`config.mk`:
```
export PLATFORM = ihp-sg13g2
export DESIGN_NAME = swb
export DESIGN_NICKNAME = d
export VERILOG_FILES = /design/src/rtl/swb.sv
export SDC_FILE = /design/constraint.sdc
export NUM_CORES = 1
export LEC_CHECK = 0
export BUFFER_PORTS_ARGS = -buffer_cell sg13g2_buf_2
export CAP_MARGIN = 20
export CORE_MARGIN = 20
export CORE_UTILIZATION = 60
export DETAILED_ROUTE_END_ITERATION = 10
export PLACE_DENSITY = 0.82
export SYNTH_ARGS = -nofsm -noshare
export SYNTH_HDL_FRONTEND = slang
export SYNTH_SLANG_ARGS = --single-unit
```
`constraint.sdc`:
```
create_clock -name clk -period 1.5 [get_ports clk]
set_input_delay 0.15 -clock clk [delete_from_list [all_inputs] [get_ports clk]]
set_output_delay 0.15 -clock clk [all_outputs]
set_load 0.01 [all_outputs]
```
`src/rtl/swb.sv`:
```
// rtl/swb.sv - sparse write buffer: in-order allocate, out-of-order write-back, in-order retire
module swb #(
  parameter int DATA_WIDTH = 32,
  parameter int SWB_DEPTH  = 8,
  localparam int IW = $clog2(SWB_DEPTH)
) (
  input  logic                  clk,
  input  logic                  rst,
  input  logic                  alloc_valid,
  output logic                  alloc_ready,
  output logic [IW-1:0]         alloc_idx,
  input  logic                  wb_valid,
  input  logic [IW-1:0]         wb_idx,
  input  logic [DATA_WIDTH-1:0] wb_data,
  output logic                  retire_valid,
  input  logic                  retire_ready,
  output logic [IW-1:0]         retire_idx,
  output logic [DATA_WIDTH-1:0] retire_data,
  output logic [SWB_DEPTH-1:0]  entry_alloc,
  output logic [SWB_DEPTH-1:0]  entry_done,
  output logic [IW-1:0]         head_id,
  output logic [IW:0]           count
);

  localparam logic [IW:0] FULL_COUNT = (IW+1)'(SWB_DEPTH);

  logic [IW-1:0]         head;
  logic [IW-1:0]         tail;
  logic [DATA_WIDTH-1:0] data [SWB_DEPTH];

  logic alloc_fire;
  logic wb_accept;
  logic retire_fire;

  // Full blocks allocation even while retiring, so alloc_ready never sees retire_ready.
  assign alloc_ready  = (count != FULL_COUNT);
  assign alloc_idx    = tail;
  assign retire_valid = (count != '0) && entry_done[head];
  assign retire_idx   = head;
  assign head_id      = head;
  assign retire_data  = data[head];

  assign alloc_fire  = alloc_valid && alloc_ready;
  assign wb_accept   = wb_valid && entry_alloc[wb_idx] && !entry_done[wb_idx];
  assign retire_fire = retire_valid && retire_ready;

  // Alloc, write-back and retire never touch the same entry in one cycle:
  // tail is unallocated, and the retiring head is already done.
  always_ff @(posedge clk) begin
    if (rst) begin
      head        <= '0;
      tail        <= '0;
      count       <= '0;
      entry_alloc <= '0;
      entry_done  <= '0;
      for (int i = 0; i < SWB_DEPTH; i++) begin
        data[i] <= '0;
      end
    end else begin
      if (alloc_fire) begin
        entry_alloc[tail] <= 1'b1;
        entry_done[tail]  <= 1'b0;
        tail              <= tail + IW'(1);
      end
      if (wb_accept) begin
        data[wb_idx]       <= wb_data;
        entry_done[wb_idx] <= 1'b1;
      end
      if (retire_fire) begin
        entry_alloc[head] <= 1'b0;
        entry_done[head]  <= 1'b0;
        head              <= head + IW'(1);
      end
      case ({alloc_fire, retire_fire})
        2'b10:   count <= count + (IW+1)'(1);
        2'b01:   count <= count - (IW+1)'(1);
        default: count <= count;
      endcase
    end
  end

endmodule

```
# Word-level counts from Yosys, hierarchy flattened
# Memory sizes are Yosys's and may differ from the RTL's. A register that Yosys moved wholly into a read port is not among the register bits.
# Index checks and enable logic that the tools add are counted.
[word_totals] ff_bits=26 mem_bits_rw=256 output_inout_bits=63 wordCells=69 mem_count=1
[mem_list] name="data" depth=8 width=32 rd=1 rd_ports_with_merged_regs=1 wr=8 line_no="29" text="logic [DATA_WIDTH-1:0] data [SWB_DEPTH];"
[classes] addsub=4 n_lt_le_gt_ge=6 eq_ne=3 mux=31 n_bitwise=7 reduce_logical=12
[ops] operator="$mux 8" n=8
[ops] operator="$mux 32" n=1
[ops] operator="$reduce_or 32->1" n=1
[ops] operator="$and 8x8->8" n=3
[ops] operator="$not 8->8" n=2
[ops] operator="$or 8x8->8" n=2
[ops] operator="$lt 3x4->1 const B" n=3
[ops] operator="$mux 1" n=12
[ops] operator="$bmux 1 s3" n=3
[ops] operator="$demux 1 s3" n=3
[ops] operator="$ge 3x1->1 const B" n=3
[ops] operator="$mux 3" n=3
[ops] operator="$logic_and 1x1->1" n=8
[ops] operator="$pmux 4 s2" n=1
[ops] operator="$add 3x1->3 const B" n=2
[ops] operator="$add 4x1->4 const B" n=1
[ops] operator="$ne 4x4->1 const B" n=1
[ops] operator="$reduce_bool 4->1" n=1
[ops] operator="$sub 4x1->4 const B" n=1
[ops] operator="$eq 2x1->1 const B" n=1
[ops] operator="$eq 2x2->1 const B" n=1
[ops] operator="$reduce_bool 2->1" n=1
[ops] operator="$logic_not 1->1" n=1

# Longest topological paths before layout
[depth] depth_word=13 ltp_mapped=11 depth_no_buf=6

# Least setup slack after synthesis
# OpenSTA, ideal clock, no wires.
[synth_path] path_kind="input -> register" startpoint="in wb_idx[1]" endpoint="mem data[0][10]" setup_ns=0.121 t_arrival_ns=1.255 t_required_ns=1.379 setup_slack_ns=0.123 stages=11 cell_sequence="buf_8 mux2_1 a221oi_1 buf_2 o21ai_1 a21oi_2 buf_8 a21o_1 buf_4 buf_8 o21ai_1"
[synth_rtl] element="start: declaration" line_no="13" text="input logic [IW-1:0] wb_idx,"
[synth_rtl] element="end: declaration" line_no="29"

==> impl_metrics.ini <==
[global_route]
grtUsageTotal = 0.113
first_global_vias = 11400
gr-total-overflow = 0
antenna_found_initial = 0
grt_pass1_wl_microns = 81800
grt_max_degree = 9

[route]
wl_metal3_microns = 23100
drtIter0Drc = 915
vias_per_cell = 6.09
ant_nets = 0
drc = 0
wl_per_cell_microns = 29.3
wl_metal4_microns = 3630
vias = 11700
wl_microns = 56200
wl_metal2_microns = 29500
dr.pass1.iters = 5

[setup_path]
r2r-start = entry_done[6]
crit_required_ns = 1.67
cp_max_fo = 8
cp.buffers_inverters = 4
critPathKind = reg -> reg
cp-start-kind = flip-flop
crit_arrival_ns = 1.65
max_stage_delay_ns = 0.20
critPathTopFamily = compound AO/OA/AOI/OAI gates
path_cells = mux2_1 > a221oi_1 > o21ai_1 > buf_2 > buf_4 > or3_1 > buf_8 > buf_4 > nand2_1 > a21oi_1
cp-end-kind = flip-flop
path_common_cell = buf_4
r2r_end = data[3][10]
crit_slowest_cell = a221oi_1
reg2reg_slack_ns = 0.02
r2r_cells = 10

[timing]
setup_viol_count_final = 0
finalMaxSlewViolations = 0
worst_slack_ns = 0.0169
whs_ns = 0.0674
fmax_ghz = 0.674
drv_fanout = 0
report.final.hold_viol_count = 0
relSlewSlack = 0.831
worstMarginPinSlew_ns = 0.423
rsz0062_at_grt = true
period_needed_ns = 1.48
min_period_over_period = 0.989
finalClockSkew_ns = 0.0105

[pwr]
powerDensity_nw_per_um2 = 545
switching_power_uw = 2680
pwr-share-comb = 0.034
p_int_uw = 14900
clkPwrFrac = 0.376
seq_power_share = 0.590
swShare = 0.152
ir_drop_mv = 40.3
p_leak_uw = 0.892

[clock_network]
cts_root_buf = buf_8
htreeDepth = 3
cts_sinks = 285
ctsHoldBuffers = 0
cts_buffers = 45
clk_latency_ns = 0.31
max-clock-path-buffers = 3
cts_tree = built
cts.reportedPaths.clkPinSlew_ns = 0.03

[job]
cap_violations = 0

[logic_synthesis]
yosys_warnings = 1
synthTopCellsByArea = dfrbpq_1 54%, mux4_1 9.5%, o21ai_1 6.9%, nand2_1 5.9%, inv_1 5.0%
synth_seq_cells = 285
synth_seq_area_share = 0.542
synth_top_area_frac = 0.542
synth_compound_area_frac = 0.112
syn_avg_cell_area_sq_um = 18.1
ys_types = 33
synth_comb_area_leader = multiplexers
synth-xor-area-share = 0.00507
synth_top_area_cell = dfrbpq_1
syn_area_sq_um = 25800
yosys.area_share.simple = 0.107
postSynthCellCount = 1424
muxShareOfSynthArea = 0.125

[floorplanning]
fp.dieW_microns = 247
ioPinCount = 103
tap_cells = 0
num_rows = 54
die_area_sq_um = 61200
fp.dieH_microns = 247
coreArea_sq_um = 42200
start_util = 0.611

[status]
outcome = complete, no violations

[hold_path]
hold_depth = 3
worstHoldEndpoint = data[7][25]
hp-start = wb_data[25]
min_path_type = in -> reg

[finish]
fill_cells = 1544
drive_above_1_share = 0.159
nets = 1957
num_antenna_cells = 0
syn_to_final_growth_pct = 25.0

[placement]
gp_congestion = 0.529
dp_hpwl_microns = 39700
portBuffers = 102
place_ws_ns = -0.109
==> cell usage after synthesis, drive strengths merged <==
cell	number
o21ai	196
nand4	4
nand2b	1
xnor2	7
nand3b	1
nor4	1
xor2	2
dfrbpq	285
mux2	43
and3	3
or3	1
a22oi	39
nand3	72
a21oi	46
and2	4
a221oi	13
a21o	5
nor3	8
and4	3
nand2	211
or2	2
tiehi	1
nor2	16
inv	238
nor2b	14
buf	144
mux4	64
==> what timing repair did <==
item | 4_1_cts | 5_1_grt
resized for setup | 15 | 97
setup buffers | 6 | 22
hold endpoints to repair | 0 | 0
pin swaps | 2 | 14
endpoints found under the setup margin | 55 | 260
==> flip-flops by register name, indices dropped and copies added (netlist names), named ones only <==
name / cells
alloc_idx: 3
data: 256
count: 4
head_id: 3
entry_done: 8
entry_alloc: 8
==> power groups by stage <==
stage / clock (uW) / sequential (uW) / combinational [uW]
3_5_place_dp: 0 / 10400 / 512
6_report: 6610 / 10400 / 599
2_1_floorplan: 0 / 10400 / 341
5_1_grt: 6870 / 10400 / 649
4_1_cts: 6590 / 10400 / 516
3_3_place_gp: 0 / 10400 / 501
==> layer usage <==
layer | GRT usage | up-vias | share of wire
Metal2 | 0.291 | 5417 | 0.52
Metal1 | - | 5708 | -
Metal3 | 0.171 | 570 | 0.41
Metal5 | 0 | - | 0
Metal4 | 0.00334 | 0 | 0.064
==> worst max path at each step <==
stage / start / to / cells after the start
final: entry_done[6] / data[3][10] / 10
after detailed placement: wb_idx[1] / data[3][21] / 10
after CTS: flip-flop / retire_data[26] / 5
after global routing: entry_done[6] / data[4][9] / 9
after floorplan: wb_idx[1] / data[0][10] / 11
after global placement: wb_idx[2] / data[1][26] / 9
==> stage by stage <==
stage | total power [uW] | instances | TNS [ns] | util | area [sq um]
finish | 17600 | 1920 | 0 | 0.763 | 32200
global route | 17900 | 1920 | -0.632 | 0.763 | 32200
CTS | 17500 | 1902 | -0.0240 | 0.745 | 31500
detailed placement | 11000 | 1846 | -5.63 | 0.694 | 29300
global placement | 10900 | 1846 | -0.242 | 0.694 | 29300
floorplan | 10800 | 1708 | 0 | - | 27800
==> cell type report <==
cell class / count / area, sq um / area share
Clock buffer: 50 / 2050 / 0.0636
Inverter: 238 / 1300 / 0.0402
Multi-Input combinational cell: 756 / 9070 / 0.282
Sequential cell: 285 / 14000 / 0.433
Tie cell: 285 / 2070 / 0.0642
Timing Repair Buffer: 306 / 3770 / 0.117
==> cell usage in the layout, fill, tap and decap left out, types with 16 or more instances in the layout <==
cell type,n
buf_8,61
o21ai_1,196
mux4_1,64
mux2_1,41
buf_4,23
inv_1,238
nand3_1,72
a22oi_1,39
a21oi_1,41
tiehi,285
buf_16,48
buf_1,88
nand2_2,17
nor2_1,16
dfrbpq_1,281
nand2_1,194
buf_2,136
==> worst register-to-register path, delay by kind of cell (launching register included) <==
kind                   cells  stage delay (ns)
buffers and inverters      4             0.41
and+or+nand+nor            2             0.24
AOI/OAI and AO/OA          3             0.42
DFF                        1             0.17
muxes                      1             0.11
==> cell families after synthesis <==
group                  count (synthesis)
buffers and inverters                382
other                                  1
AO/OA/AOI/OAI                        299
flip-flops                           285
AND/OR/NAND/NOR                      341
multiplexers                         107
XOR/XNOR                               9
Power figures use the tool's default switching activity.
